===== config.mk =====
export PLATFORM = asap7
export DESIGN_NAME = round_scorekeeper
export DESIGN_NICKNAME = d
export VERILOG_FILES = /design/src/rtl/round_scorekeeper.sv
export SDC_FILE = /design/constraint.sdc
export NUM_CORES = 1
export LEC_CHECK = 0
export ABC_AREA = 1
export ABC_CLOCK_PERIOD_IN_PS = 220
export BUFFER_PORTS_ARGS = -buffer_cell BUFx2_ASAP7_75t_R
export CAP_MARGIN = 30
export CELL_PAD_IN_SITES_DETAIL_PLACEMENT = 0
export CELL_PAD_IN_SITES_GLOBAL_PLACEMENT = 1
export CORE_ASPECT_RATIO = 0.6
export CORE_MARGIN = 1
export CORE_UTILIZATION = 48
export CORNER = BC
export CTS_CLUSTER_SIZE = 8
export DETAILED_ROUTE_END_ITERATION = 8
export PLACE_DENSITY_LB_ADDON = 0.15
export SETUP_SLACK_MARGIN = 15.0
export SYNTH_ARGS = -nofsm -noshare
export SYNTH_HDL_FRONTEND = slang
export SYNTH_SLANG_ARGS = --single-unit

===== constraint.sdc =====
# times in ps, capacitances in fF
create_clock -name clk -period 220 [get_ports clk]
set_input_delay 11 -clock clk [delete_from_list [all_inputs] [get_ports clk]]
set_output_delay 11 -clock clk [all_outputs]
set_load 2 [all_outputs]

===== src/rtl/round_scorekeeper.sv =====
// Match scorekeeper behind the light-field game: scores win-flag rises, holds, pulses round_reset.
// Optional 7-segment score display with winner blink is enabled by defining SCOREKEEPER_SEVSEG_EN.
module round_scorekeeper #(
  parameter int HOLD_CYCLES  = 50_000_000,
  parameter int CLEAR_CYCLES = 2,
  parameter int MAX_SCORE    = 7
) (
  input  logic       clk,
  input  logic       Reset_n,
  input  logic       p1_win,
  input  logic       p2_win,
  output logic       round_reset,
  output logic [2:0] p1_score,
  output logic [2:0] p2_score,
  output logic [1:0] winner,
  output logic       game_over,
  output logic [6:0] HEX0,
  output logic [6:0] HEX1
);

  localparam int CMAX = (HOLD_CYCLES > CLEAR_CYCLES) ? HOLD_CYCLES : CLEAR_CYCLES;
  localparam int CW   = $clog2(CMAX + 1);
  localparam logic [CW-1:0] HOLD_LAST  = CW'(HOLD_CYCLES - 1);
  localparam logic [CW-1:0] CLEAR_LAST = CW'(CLEAR_CYCLES - 1);
  localparam logic [2:0]    MAX_S      = 3'(MAX_SCORE);

  typedef enum logic [1:0] {
    ST_PLAY  = 2'd0,
    ST_HOLD  = 2'd1,
    ST_CLEAR = 2'd2,
    ST_DONE  = 2'd3
  } state_t;

  state_t        r_state, w_state_nxt;
  logic [CW-1:0] r_cnt, w_cnt_nxt;
  logic [2:0]    r_p1, r_p2, w_p1_nxt, w_p2_nxt;
  logic [1:0]    r_winner, w_winner_nxt;
  logic          r_p1_prev, r_p2_prev, r_round_reset, r_game_over;
  logic          w_p1_rise, w_p2_rise;

  assign w_p1_rise = p1_win & ~r_p1_prev;
  assign w_p2_rise = p2_win & ~r_p2_prev;

`ifdef SCOREKEEPER_SEVSEG_EN
  logic       r_blank, w_blank_nxt;
  logic [6:0] r_hex0, r_hex1, w_hex0_nxt, w_hex1_nxt;

  function automatic logic [6:0] f_seg7(input logic [2:0] d);
    case (d)
      3'd0:    f_seg7 = 7'b1000000;
      3'd1:    f_seg7 = 7'b1111001;
      3'd2:    f_seg7 = 7'b0100100;
      3'd3:    f_seg7 = 7'b0110000;
      3'd4:    f_seg7 = 7'b0011001;
      3'd5:    f_seg7 = 7'b0010010;
      3'd6:    f_seg7 = 7'b0000010;
      3'd7:    f_seg7 = 7'b1111000;
      default: f_seg7 = 7'b1111111;
    endcase
  endfunction
`endif

  // Next-state, scoring and counter logic
  always_comb begin
    w_state_nxt  = r_state;
    w_cnt_nxt    = r_cnt;
    w_p1_nxt     = r_p1;
    w_p2_nxt     = r_p2;
    w_winner_nxt = r_winner;
`ifdef SCOREKEEPER_SEVSEG_EN
    w_blank_nxt  = r_blank;
`endif
    case (r_state)
      ST_PLAY: begin
        w_cnt_nxt = '0;
        if (w_p1_rise & w_p2_rise) begin
          w_winner_nxt = 2'b00;
          w_state_nxt  = ST_HOLD;
        end else if (w_p1_rise) begin
          w_winner_nxt = 2'b01;
          w_p1_nxt     = (r_p1 == MAX_S) ? r_p1 : r_p1 + 3'd1;
          w_state_nxt  = ST_HOLD;
        end else if (w_p2_rise) begin
          w_winner_nxt = 2'b10;
          w_p2_nxt     = (r_p2 == MAX_S) ? r_p2 : r_p2 + 3'd1;
          w_state_nxt  = ST_HOLD;
        end else begin
          w_state_nxt  = ST_PLAY;
        end
      end
      ST_HOLD: begin
        if (r_cnt == HOLD_LAST) begin
          w_cnt_nxt = '0;
          if ((r_p1 == MAX_S) || (r_p2 == MAX_S)) begin
            w_state_nxt = ST_DONE;
          end else begin
            w_state_nxt = ST_CLEAR;
          end
        end else begin
          w_cnt_nxt = r_cnt + CW'(1);
        end
      end
      ST_CLEAR: begin
        if (r_cnt == CLEAR_LAST) begin
          w_cnt_nxt   = '0;
          w_state_nxt = ST_PLAY;
        end else begin
          w_cnt_nxt = r_cnt + CW'(1);
        end
      end
      ST_DONE: begin
`ifdef SCOREKEEPER_SEVSEG_EN
        // Counter is reused as the blink period timer once the match is over
        if (r_cnt == HOLD_LAST) begin
          w_cnt_nxt   = '0;
          w_blank_nxt = ~r_blank;
        end else begin
          w_cnt_nxt = r_cnt + CW'(1);
        end
`else
        w_cnt_nxt = r_cnt;
`endif
      end
      default: begin
        w_state_nxt = ST_PLAY;
        w_cnt_nxt   = '0;
      end
    endcase
  end

`ifdef SCOREKEEPER_SEVSEG_EN
  // Display contents derived from next-cycle scores so HEX lines up with the score outputs
  always_comb begin
    w_hex0_nxt = f_seg7(w_p1_nxt);
    w_hex1_nxt = f_seg7(w_p2_nxt);
    if ((w_state_nxt == ST_DONE) && w_blank_nxt) begin
      if (w_winner_nxt == 2'b01) begin
        w_hex0_nxt = 7'b1111111;
      end else if (w_winner_nxt == 2'b10) begin
        w_hex1_nxt = 7'b1111111;
      end else begin
        w_hex0_nxt = f_seg7(w_p1_nxt);
      end
    end else begin
      w_hex1_nxt = f_seg7(w_p2_nxt);
    end
  end

  // Display registers
  always_ff @(posedge clk or negedge Reset_n) begin
    if (!Reset_n) begin
      r_blank <= 1'b0;
      r_hex0  <= 7'b1000000;
      r_hex1  <= 7'b1000000;
    end else begin
      r_blank <= w_blank_nxt;
      r_hex0  <= w_hex0_nxt;
      r_hex1  <= w_hex1_nxt;
    end
  end

  assign HEX0 = r_hex0;
  assign HEX1 = r_hex1;
`else
  assign HEX0 = 7'b1111111;
  assign HEX1 = 7'b1111111;
`endif

  // State, score and registered control outputs
  always_ff @(posedge clk or negedge Reset_n) begin
    if (!Reset_n) begin
      r_state       <= ST_PLAY;
      r_cnt         <= '0;
      r_p1          <= 3'd0;
      r_p2          <= 3'd0;
      r_winner      <= 2'b00;
      r_p1_prev     <= 1'b0;
      r_p2_prev     <= 1'b0;
      r_round_reset <= 1'b0;
      r_game_over   <= 1'b0;
    end else begin
      r_state       <= w_state_nxt;
      r_cnt         <= w_cnt_nxt;
      r_p1          <= w_p1_nxt;
      r_p2          <= w_p2_nxt;
      r_winner      <= w_winner_nxt;
      r_p1_prev     <= p1_win;
      r_p2_prev     <= p2_win;
      r_round_reset <= (w_state_nxt == ST_CLEAR);
      r_game_over   <= (w_state_nxt == ST_DONE);
    end
  end

  assign round_reset = r_round_reset;
  assign p1_score    = r_p1;
  assign p2_score    = r_p2;
  assign winner      = r_winner;
  assign game_over   = r_game_over;

endmodule


==> results of run 1 <==
==> final cells by class <==
cell class	instances	area, um^2	area share (%)
Inverter	49	2.25	4.59
Timing Repair Buffer	51	4.29	8.76
Tie cell	54	2.36	4.83
Multi-Input combinational cell	206	22.5	45.9
Clock buffer	7	0.816	1.67
Sequential cell	40	15.2	31.0
Clock inverter	1	0.0729	0.149
Tap cell	52	1.52	3.10
==> through the flow <==
stage / setup slack [ps] / hold slack [ps] / power [mW] / util, % / cells
floorplan: 15.2 / -5.90 / 0.191 / - / 368
global placement: 7.15 / 13.1 / 0.192 / 54.7 / 428
detailed placement: 8.22 / 13.2 / 0.192 / 54.7 / 428
CTS: 14.1 / 1.94 / 0.379 / 57.0 / 448
global route: 13.2 / 1.61 / 0.388 / 58.4 / 460
finish: 19.9 / -0.623 / 0.376 / 58.4 / 460
==> state kept, by name (all words and copies together) (netlist names) <==
signal	count
r_p2_prev	1
winner	2
round_reset	1
p2_score	3
game_over	1
r_cnt	26
p1_score	3
r_p1_prev	1
r_state	2
==> worst max-delay path by stage <==
stage,from,to,slack (ps),depth (start not counted)
floorplan,r_cnt[0]$_DFFE_PN0N_,r_cnt[16]$_DFFE_PN0N_,15,8
global placement,r_cnt[4]$_DFFE_PN0N_,r_cnt[15]$_DFFE_PN0N_,7,7
detailed placement,r_cnt[4]$_DFFE_PN0N_,r_cnt[15]$_DFFE_PN0N_,8,7
CTS,r_cnt[1]$_DFFE_PN0N_,r_cnt[15]$_DFFE_PN0N_,14,7
global route,r_cnt[1]$_DFFE_PN0N_,r_cnt[8]$_DFFE_PN0N_,13,8
finish,r_cnt[12]$_DFFE_PN0N_,r_cnt[23]$_DFFE_PN0N_,20,8
==> timing repair <==
action                     in CTS  in global routing
setup buffers                   5                 12
setup endpoints to repair      18                 26
pin swaps                       3                  9
resized for setup               2                  4
hold buffers                    7                  0
gates cloned                    0                  0
hold endpoints to repair       44                  0
==> synthesized netlist by cell type (all sizes together) (4+ instances only) <==
cell       number
INV            49
NAND2          44
NOR2           44
DFFASRHQN      40
AND2           27
AND3           22
BUF            19
OAI21          15
NAND3          11
NOR3           10
AO21            9
AND4            5
OA21            5
XOR2            4
==> worst reg2reg max path, stage delays in order, from the launching register on <==
cell and delay, ps:
DFFASRHQNx1_ASAP7_75t_R 57, NOR2x1_ASAP7_75t_R 20, AND2x2_ASAP7_75t_R 22, NAND3x1_ASAP7_75t_R 15, OAI21x1_ASAP7_75t_R 14, NAND2x2_ASAP7_75t_R 15
BUFx6f_ASAP7_75t_R 17, OAI21x1_ASAP7_75t_R 17, NOR2x1_ASAP7_75t_R 8
==> power groups by stage <==
stage / registers (mW) / clock network [mW] / logic [mW]
after floorplan: 0.174 / 0 / 0.0165
after global placement: 0.174 / 0 / 0.0178
after detailed placement: 0.174 / 0 / 0.0179
after CTS: 0.169 / 0.189 / 0.0206
after global routing: 0.169 / 0.196 / 0.0226
final: 0.169 / 0.186 / 0.0211
==> per-layer routing <==
layer | track usage, % | up-vias | part of all wire (%)
M1 | - | 1093 | -
M2 | 21.4 | 1533 | 48
M3 | 11.0 | 154 | 38
M4 | 2.88 | 20 | 12
M5 | 1.43 | 0 | 1.8
M6 | 0 | 0 | 0
M7 | 0 | - | 0
==> cells in the final DEF (no fill, tap or decap), types with 3 or more instances in the layout <==
cell type	count
BUFx3_ASAP7_75t_R	29
BUFx2_ASAP7_75t_R	21
AND4x1_ASAP7_75t_R	5
AOI21x1_ASAP7_75t_R	3
DFFASRHQNx1_ASAP7_75t_R	40
AND3x4_ASAP7_75t_R	6
NOR2x1_ASAP7_75t_R	37
NAND3x1_ASAP7_75t_R	9
XOR2x2_ASAP7_75t_R	4
AO21x1_ASAP7_75t_R	9
AND2x2_ASAP7_75t_R	27
OA21x2_ASAP7_75t_R	5
OR2x2_ASAP7_75t_R	3
NAND2x2_ASAP7_75t_R	6
NOR2x2_ASAP7_75t_R	7
AND3x2_ASAP7_75t_R	4
TIEHIx1_ASAP7_75t_R	54
NOR3x1_ASAP7_75t_R	10
INVx1_ASAP7_75t_R	45
BUFx4_ASAP7_75t_R	5
NAND2x1_ASAP7_75t_R	38
OAI21x1_ASAP7_75t_R	15
AND3x1_ASAP7_75t_R	12
==> logic make-up (layout without fill, tap and decap cells) <==
kind of cell | count (synthesis) | after routing | share of synthesized area (%)
flops | 40 | 40 | 36.5
compound gates | 33 | 33 | 8.68
buf+inv | 68 | 108 | 9.48
simple gates | 168 | 168 | 43.3
other cells | 1 | 54 | 0.105
xor+xnor | 5 | 5 | 1.93
==> reports/summary.log, run 1 <==
[pwr] cell-internal power 266 uW
[timing] Final Hold Vio Count 1
[critical_path] slowest stage cell, crit path DFFASRHQNx1_ASAP7_75t_R
[synthesis] synthesized flop and latch total 40
[final_layout] Area Overhead vs Synth 17.9%
[critical_path] worst reg2reg setup slack 20 ps
[critical_path] Critical Path End Type register
[critical_path] Critical path buffers and inverters 1
[run_status] outcome finished with violations
[synthesis] fraction of the yosys area taken by sequential cells 36.5%
[clock_network] maximum level of the CTS H-tree 2
[final_layout] Finished Cell Area 48.9 um^2
[pwr] net switching fraction of the power 29.4%
[place] DP Area 45.9 um^2
[floorplanning] core region area 83.8 um^2
[clock_network] Max clock buf depth 2
[pwr] Worst IR Drop VDD 0.00267 V
[synthesis] library cells used by synthesis 31
[clock_network] CTS tree done
[timing] share of the cycle needed by the critical path after routing 91.0%
[drt] Detailed Route Iter0 Violations 55
[pwr] Power Density 7680 nW/um^2
[critical_path] Crit path max-delay family simple AND/OR/NAND/NOR gates
[place] # port buffers 13
[min_path] HP Class primary input to asynchronous set/reset pin
[drt] DRC 0
[floorplanning] floorplan row count 26
[synthesis] post-synthesis average cell area 0.132 um^2
[run_status] violated checks negative hold slack
[grt] GRT overflow 0
[timing] total of endpoints with negative setup slack in the final report 0
[timing] Max Clock Skew 3.39 ps
[drt] overall via count from detail_route 2800
[drt] length of routed wiring on M2 369 um
[critical_path] CP arrival 230 ps
[synthesis] synthesized cell area 41.5 um^2
[pwr] net switching power figure 110 uW
[critical_path] Worst Setup Path Type register to register
[timing] relative slew slack 56.9%
[grt] global-route wire length before repair 1190 um
[floorplanning] die span in x 14.0 um
[critical_path] Worst Path Max Fanout 10
[drt] length of the first detailed-routing pass in iterations 3
[final_layout] proportion of layout cells with a drive suffix above 1 31.4%
[final_layout] diode insertion count for antenna repair 0
[drt] detailed-route wire length per cell 1.66 um
[drt] Post-Route WL 763 um
[timing] setup repair after global routing missed its margin yes
[final_layout] total number of nets in the final design 411
[floorplanning] Initial Util 49.5%
[drt] M4 layer wire length in the routed design 89 um
[timing] Max Clk Rate 5.00 GHz
[timing] fin. max-slew vios 0
[place] global placer's final weighted congestion 0.540
[drt] wire length on M3 290 um
[synthesis] most common flop cell mapped by yosys DFFASRHQNx1_ASAP7_75t_R
[grt] maximum number of pins on one net before global-route repair 41
[critical_path] R2R Path Start r_cnt[12]$_DFFE_PN0N_
[synthesis] Yosys top cell by area DFFASRHQNx1_ASAP7_75t_R
[timing] Tightest Pin Transition 138 ps
[clock_network] number of buffers created by CTS 5
[drt] post-route ant nets 0
[synthesis] warning count from the yosys run 1
[synthesis] top-area cell type share of the netlist area 36.5%
[synthesis] number of cells produced by synthesis 315
[clock_network] sinks on the clock net 40
[pwr] Flop pwr share 45.0%
[floorplanning] Total Die Area 129 um^2
[critical_path] maximum single-stage delay on the critical path 57 ps
[critical_path] Req. time, crit path 250 ps
[floorplanning] Chip Height 9.20 um
[flow_run] number of max-cap violations 0
[pwr] leakage power of the design 29.2 nW
[clock_network] cell at the root of the clock tree BUFx4_ASAP7_75t_R
[critical_path] Worst Reg2Reg Path Length in Cells 8
[timing] hold slack final -0.623 ps
[critical_path] reg-to-reg critical path endpoint r_cnt[23]$_DFFE_PN0N_
[floorplanning] number of top-level pins 28
[place] DP Wirelength 600 um
[timing] final setup TNS 0 ps
[grt] overall fraction of global-route tracks in use 7.39%
[clock_network] insertion delay to the later sink of the worst-skew pair 43 ps
[synthesis] share of async-settable or async-resettable flops after synthesis 100%
[timing] final worst path period need 200 ps
[pwr] part of the power in the clock network 49.4%
[critical_path] CP Cell Sequence NOR2x1 > AND2x2 > NAND3x1 > OAI21x1 > NAND2x2 > BUFx6f > OAI21x1 > NOR2x1
[drt] number of vias per cell after detailed routing 6.09
[final_layout] number of inserted filler cells in the final layout 453
[synthesis] most area-consuming cells after synthesis DFFASRHQNx1_ASAP7_75t_R 37%, NAND2x1_ASAP7_75t_R 8.2%, NOR2x1_ASAP7_75t_R 8.0%
[clock_network] clock slew at reported path FFs 19 ps
[critical_path] category of the worst setup path launch point register
[pwr] share of total power in combinational logic 5.6%
[grt] vias in the first global route 2429
Note: power is estimated with default switching activity, not from simulation.
==> inputs of run 2 (changes only) <==
--- a/config.mk
+++ b/config.mk
@@ -18,7 +18,7 @@
 export CTS_CLUSTER_SIZE = 8
 export DETAILED_ROUTE_END_ITERATION = 8
 export PLACE_DENSITY_LB_ADDON = 0.15
-export SETUP_SLACK_MARGIN = 15.0
+export SETUP_SLACK_MARGIN = 40.0
 export SYNTH_ARGS = -nofsm -noshare
 export SYNTH_HDL_FRONTEND = slang
 export SYNTH_SLANG_ARGS = --single-unit
==> run 2 against run 1 <==
The flow still finishes with violations (negative hold slack). Utilization increased by 2.9 points. Wire length is 10% higher. Setup slack worse by 5.2 ps. Critical endpoint is now r_cnt[0]$_DFFE_PN0N_. Highest routed layer unchanged.
==> reports/summary.log, run 2 (synthesis results as in run 1) <==
[place] global placer's final weighted congestion 0.539
[clock_network] clock slew at reported path FFs 20 ps
[grt] GRT overflow 0
[clock_network] cell at the root of the clock tree BUFx4_ASAP7_75t_R
[drt] detailed-route wire length per cell 1.78 um
[critical_path] Critical Path End Type register
[critical_path] Crit path max-delay family simple AND/OR/NAND/NOR gates
[clock_network] sinks on the clock net 40
[final_layout] most common library cell in the layout ignoring fill and taps TIEHIx1_ASAP7_75t_R
[final_layout] diode insertion count for antenna repair 0
[min_path] HP Class primary input to asynchronous set/reset pin
[final_layout] commonest non-fill, non-tap cells in the layout 54 x TIEHIx1_ASAP7_75t_R, 42 x INVx1_ASAP7_75t_R, 40 x DFFASRHQNx1_ASAP7_75t_R
[critical_path] Worst Path Max Fanout 5
[critical_path] Worst Setup Path Type register to register
[timing] setup repair after global routing missed its margin yes
[grt] overall fraction of global-route tracks in use 8.40%
[critical_path] maximum single-stage delay on the critical path 59 ps
[final_layout] number of inserted filler cells in the final layout 484
[clock_network] insertion delay to the later sink of the worst-skew pair 43 ps
[drt] number of vias per cell after detailed routing 6.23
[final_layout] register with the most flip-flops r_cnt
[pwr] leakage power of the design 32.9 nW
[pwr] share of total power in combinational logic 5.5%
[timing] relative slew slack 55.8%
[flow_run] number of max-cap violations 0
[critical_path] category of the worst setup path launch point register
[timing] Max Clk Rate 4.87 GHz
[critical_path] CP Cell Sequence NAND2x1 > NOR3x1 > AND2x2 > NAND2x1 > OAI21x1 > NAND2x2 > BUFx6f > AND3x4
[floorplanning] Total Die Area 129 um^2
[final_layout] total number of nets in the final design 423
[drt] top routing layer in use M5
[timing] total of endpoints with negative setup slack in the final report 0
[final_layout] Layout Cells excl Fill 472
[timing] fin. max-slew vios 0
[pwr] part of the power in the clock network 50.3%
[timing] share of the cycle needed by the critical path after routing 93.3%
[timing] Final Hold Vio Count 6
[drt] Post-Route WL 839 um
[floorplanning] core region area 83.8 um^2
[grt] vias in the first global route 2674
[pwr] net switching power figure 119 uW
[grt] maximum number of pins on one net before global-route repair 41
[clock_network] Max clock buf depth 2
[floorplanning] die span in x 14.0 um
[final_layout] Area Overhead vs Synth 23.7%
[drt] M4 layer wire length in the routed design 101 um
[timing] Tightest Pin Transition 141 ps
[place] placed instance count 426
[place] DP Wirelength 613 um
[critical_path] Req. time, crit path 250 ps
[run_status] outcome finished with violations
[clock_network] number of buffers created by CTS 5
[floorplanning] number of top-level pins 28
[final_layout] proportion of layout cells with a drive suffix above 1 36.7%
[pwr] Power Density 7440 nW/um^2
[timing] Max Clock Skew 2.95 ps
[pwr] net switching fraction of the power 31.3%
[drt] length of routed wiring on M2 373 um
[timing] final worst path period need 205 ps
[floorplanning] Initial Util 49.5%
[drt] post-route ant nets 0
[pwr] Worst IR Drop VDD 0.00333 V
[grt] global-route wire length before repair 1350 um
[place] # port buffers 13
[pwr] cell-internal power 263 uW
[pwr] Flop pwr share 44.2%
[critical_path] Critical path buffers and inverters 1
[timing] final setup TNS 0 ps
[floorplanning] Chip Height 9.20 um
[clock_network] CTS tree done
[drt] overall via count from detail_route 2942
[drt] DRC 0
[timing] hold slack final -3.06 ps
[run_status] violated checks negative hold slack
[drt] length of the first detailed-routing pass in iterations 4
[drt] wire length on M3 345 um
[drt] Detailed Route Iter0 Violations 56
[critical_path] cell seen most often among critical-path stages NAND2x1_ASAP7_75t_R
[clock_network] maximum level of the CTS H-tree 2
[critical_path] slowest stage cell, crit path DFFASRHQNx1_ASAP7_75t_R
[critical_path] CP arrival 236 ps
[floorplanning] floorplan row count 26
[final_layout] max FFs per register 26
## run 2: changes by cell type in the layout (fill, tap and decap cells not counted), sizes merged
| cell | previous run | this run |
|---|---|---|
| INV | 50 | 51 |
| BUF | 58 | 69 |
## run 2: layout make-up
cell class / count / area [um^2] / share of cell area [%]
multi-input combinational: 206 / 23.4 / 45.7
sequential: 40 / 15.2 / 29.5
inverter: 49 / 2.32 / 4.52
timing repair buffer: 63 / 5.63 / 11.0
clock inverter: 2 / 0.160 / 0.312
tie: 54 / 2.36 / 4.60
tap: 52 / 1.52 / 2.95
clock buffer: 6 / 0.744 / 1.45
## run 2: stage by stage
| stage | hold WS (ps) | util [%] | worst slack (ps) | power (mW) | instance area, um^2 |
|---|---|---|---|---|---|
| 2_1_floorplan | -5.90 | - | 21.2 | 0.191 | 43.9 |
| 3_3_place_gp | 13.1 | 54.7 | 11.6 | 0.192 | 45.9 |
| 3_5_place_dp | 13.2 | 54.7 | 10.9 | 0.192 | 45.9 |
| 4_1_cts | 0.403 | 59.9 | 15.6 | 0.386 | 50.2 |
| 5_1_grt | 0.0737 | 61.3 | 9.40 | 0.394 | 51.3 |
| 6_report | -3.06 | 61.3 | 14.7 | 0.382 | 51.3 |
## run 2: repair_timing
action | CTS | global route
setup endpoints to repair | 30 | 33
hold endpoints to repair | 44 | 0
resized for setup | 23 | 7
pin swaps | 15 | 21
cloned | 2 | 0
setup buffers | 20 | 9
hold buffers | 7 | 0
## run 2: power by group through the flow
stage                     Sequential [mW]  Clock, mW  Combinational, mW
after detailed placement            0.174          0             0.0180
after global routing                0.169      0.203             0.0228
after floorplan                     0.174          0             0.0165
after global placement              0.174          0             0.0179
after CTS                           0.169      0.196             0.0206
final                               0.169      0.192             0.0211
## run 2: path summary, 6_finish.rpt
path / start / endpoint / slack [ps] / cells past startpoint
max: r_cnt[17]$_DFFE_PN0N_ / r_cnt[0]$_DFFE_PN0N_ / 15 / 8
min: Reset_n / p2_score[0]$_DFFE_PN0P_ / -3 / 2
max reg2reg: r_cnt[17]$_DFFE_PN0N_ / r_cnt[0]$_DFFE_PN0N_ / 15 / 8
min reg2reg: p1_score[2]$_DFFE_PN0P_ / p1_score[2]$_DFFE_PN0P_ / 41 / 1
max in group asynchronous: Reset_n / r_cnt[14]$_DFFE_PN0N_ / 187 / 2
min in group clk: p1_win / r_p1_prev$_DFF_PN0_ / 2 / 4
## run 2: routing by layer
metal,vias up,global-route usage (%)
M7,-,0
M2,1632,23.1
M4,23,3.03
M3,171,13.6
M1,1116,-
M6,0,0
M5,0,1.85
## run 2: worst reg2reg max path, stage delays in order, from the launching register on
cell and delay (ps):
DFFASRHQNx1_ASAP7_75t_R 59, NAND2x1_ASAP7_75t_R 21, NOR3x1_ASAP7_75t_R 10, AND2x2_ASAP7_75t_R 17, NAND2x1_ASAP7_75t_R 10, OAI21x1_ASAP7_75t_R 14, NAND2x2_ASAP7_75t_R 21, BUFx6f_ASAP7_75t_R 20
AND3x4_ASAP7_75t_R 20
==> inputs of run 3 (changes only) <==
--- a/config.mk
+++ b/config.mk
@@ -18,6 +18,7 @@
 export CTS_CLUSTER_SIZE = 8
 export DETAILED_ROUTE_END_ITERATION = 8
 export PLACE_DENSITY_LB_ADDON = 0.15
+export RECOVER_POWER = 100
 export SETUP_SLACK_MARGIN = 40.0
 export SYNTH_ARGS = -nofsm -noshare
 export SYNTH_HDL_FRONTEND = slang
==> run 3 against run 2 <==
First-iteration DRC count rose by 1.8%. Non-clock buffer count did not move. Power barely moved. Wire length fell by 0.12%. Flip-flop and latch count did not move. Clock power barely moved. Critical path depth did not move. Sequential power barely moved. Highest routed layer unchanged. The flow still finishes with violations (negative hold slack). Final area fell by 0.82%. Utilization fell by 0.50 points. Sequential share of layout area rose by 0.25 points. Via count rose by 0.20%.
==> reports/summary.log, run 3 (synthesis results as in run 1) <==
[drt] M4 layer wire length in the routed design 102 um
[pwr] leakage power of the design 32.3 nW
[critical_path] worst reg2reg setup slack 14 ps
[critical_path] slowest stage cell, crit path DFFASRHQNx1_ASAP7_75t_R
[clock_network] number of buffers created by CTS 5
[timing] total of endpoints with negative setup slack in the final report 0
[grt] maximum number of pins on one net before global-route repair 41
[drt] length of the first detailed-routing pass in iterations 4
[floorplanning] number of top-level pins 28
[drt] number of vias per cell after detailed routing 6.25
[run_status] outcome finished with violations
[drt] DRC 0
[timing] Tightest Pin Transition 143 ps
[critical_path] Req. time, crit path 250 ps
[pwr] Power Density 7500 nW/um^2
[floorplanning] Chip Height 9.20 um
[drt] overall via count from detail_route 2948
[place] # port buffers 13
[place] placed instance count 426
[critical_path] Critical path buffers and inverters 1
[timing] fin. max-slew vios 0
[drt] post-route ant nets 0
[timing] Final Hold Vio Count 8
[critical_path] Worst Path Max Fanout 5
[place] DP Wirelength 613 um
[final_layout] number of inserted filler cells in the final layout 488
[place] DP Area 45.9 um^2
[timing] hold slack final -3.42 ps
[timing] share of the cycle needed by the critical path after routing 93.5%
[critical_path] CP arrival 235 ps
[drt] wire length on M3 346 um
[timing] final setup TNS 0 ps
[clock_network] clock slew at reported path FFs 19 ps
[clock_network] sinks on the clock net 40
[grt] overall fraction of global-route tracks in use 8.40%
[clock_network] cell at the root of the clock tree BUFx4_ASAP7_75t_R
[place] global placer's final weighted congestion 0.539
[final_layout] diode insertion count for antenna repair 0
[floorplanning] Total Die Area 129 um^2
[flow_run] number of max-cap violations 0
[clock_network] CTS tree done
[timing] final worst path period need 206 ps
[floorplanning] floorplan row count 26
[floorplanning] die span in x 14.0 um
[timing] relative slew slack 55.5%
[critical_path] Worst Setup Path Type register to register
[critical_path] category of the worst setup path launch point register
[final_layout] commonest non-fill, non-tap cells in the layout 54 x TIEHIx1_ASAP7_75t_R, 43 x INVx1_ASAP7_75t_R, 40 x DFFASRHQNx1_ASAP7_75t_R
[final_layout] proportion of layout cells with a drive suffix above 1 35.5%
[timing] setup repair after global routing missed its margin yes
[clock_network] Max clock buf depth 2
[drt] detailed-route wire length per cell 1.78 um
[critical_path] maximum single-stage delay on the critical path 55 ps
[pwr] Worst IR Drop VDD 0.00332 V
[critical_path] Critical Path End Type register
[drt] Post-Route WL 838 um
[min_path] HP Class primary input to asynchronous set/reset pin
[final_layout] total number of nets in the final design 423
[critical_path] Crit path max-delay family simple AND/OR/NAND/NOR gates
[critical_path] CP Cell Sequence NOR2x2 > NAND2x2 > NOR2x2 > NAND2x1 > OAI21x1 > NAND2x2 > BUFx6f > AND3x2
[timing] Max Clock Skew 3.15 ps
[drt] top routing layer in use M5
[floorplanning] Initial Util 49.5%
[final_layout] most common library cell in the layout ignoring fill and taps TIEHIx1_ASAP7_75t_R
[final_layout] Finished Cell Area 50.9 um^2
[grt] vias in the first global route 2674
[drt] length of routed wiring on M2 370 um
[clock_network] maximum level of the CTS H-tree 2
[final_layout] max FFs per register 26
[clock_network] insertion delay to the later sink of the worst-skew pair 44 ps
[grt] global-route wire length before repair 1350 um
[final_layout] Layout Cells excl Fill 472
[floorplanning] core region area 83.8 um^2
[grt] GRT overflow 0
[final_layout] core utilization of the finished layout 60.8%
[pwr] overall power after layout 382 uW
[drt] Detailed Route Iter0 Violations 57
[final_layout] register with the most flip-flops r_cnt
[timing] Max Clk Rate 4.86 GHz
[run_status] violated checks negative hold slack
[final_layout] Area Overhead vs Synth 22.7%
-- run 3: cell types whose count changed in the layout (fill, tap and decap cells not counted), moves of 2 or more --
cell / previous run / this run
NAND2x2_ASAP7_75t_R: 13 / 11
BUFx2_ASAP7_75t_R: 20 / 23
NAND2x1_ASAP7_75t_R: 31 / 33
BUFx3_ASAP7_75t_R: 36 / 33
AND2x2_ASAP7_75t_R: 23 / 25
AND2x4_ASAP7_75t_R: 4 / 2
-- run 3: layer usage --
metal  vias to the layer above  GRT usage [%]
M1                        1116              -
M2                        1638           23.1
M3                         167           13.6
M4                          27           3.03
M5                           0           1.85
M6                           0              0
M7                           -              0
-- run 3: cell type report --
type                       count  area [um^2]  share of cell area, %
clock buffer                   6        0.744                   1.46
clock inverter                 2        0.160                  0.315
inverter                      49         2.30                   4.52
multi-input combinational    206         23.1                   45.3
sequential                    40         15.2                   29.8
tap                           52         1.52                   2.98
tie                           54         2.36                   4.64
timing repair buffer          63         5.58                   11.0
-- run 3: power breakdown --
part / internal, mW / switching [mW] / total (mW)
clock network: 0.0905 / 0.101 / 0.192
logic: 0.00349 / 0.0175 / 0.0210
registers: 0.169 / 0.000290 / 0.169
total: 0.263 / 0.119 / 0.382
-- run 3: worst reg2reg max path, delay by kind of cell, from the launching register on --
family | cells | stage delay [ps]
compound gates | 1 | 14
flops | 1 | 55
buf+inv | 1 | 18
simple gates | 6 | 106
-- run 3: what timing repair did --
action / CTS / global route
resized for setup: 23 / 7
endpoints found under the setup margin: 30 / 33
hold buffers: 7 / 0
cloned: 2 / 0
pin swaps: 15 / 21
hold endpoints to repair: 44 / 0
setup buffers: 20 / 9
-- run 3: worst paths after layout --
check | startpoint | endpoint | depth (start not counted)
worst max-delay path | r_cnt[1]$_DFFE_PN0N_ | r_cnt[12]$_DFFE_PN0N_ | 8
worst min-delay path | Reset_n | p2_score[0]$_DFFE_PN0P_ | 2
worst max register to register | r_cnt[1]$_DFFE_PN0N_ | r_cnt[12]$_DFFE_PN0N_ | 8
worst min register to register | p1_score[2]$_DFFE_PN0P_ | p1_score[2]$_DFFE_PN0P_ | 1
max in group asynchronous | Reset_n | r_cnt[14]$_DFFE_PN0N_ | 2
min in group clk | p1_win | r_p1_prev$_DFF_PN0_ | 4
-- run 3: through the flow --
step                worst slack [ps]  hold slack (ps)
floorplan                       21.2            -5.90
global placement                11.6             13.1
finish                          14.4            -3.42
global route                    8.91           0.0737
CTS                             15.6            0.403
detailed placement              10.9             13.2
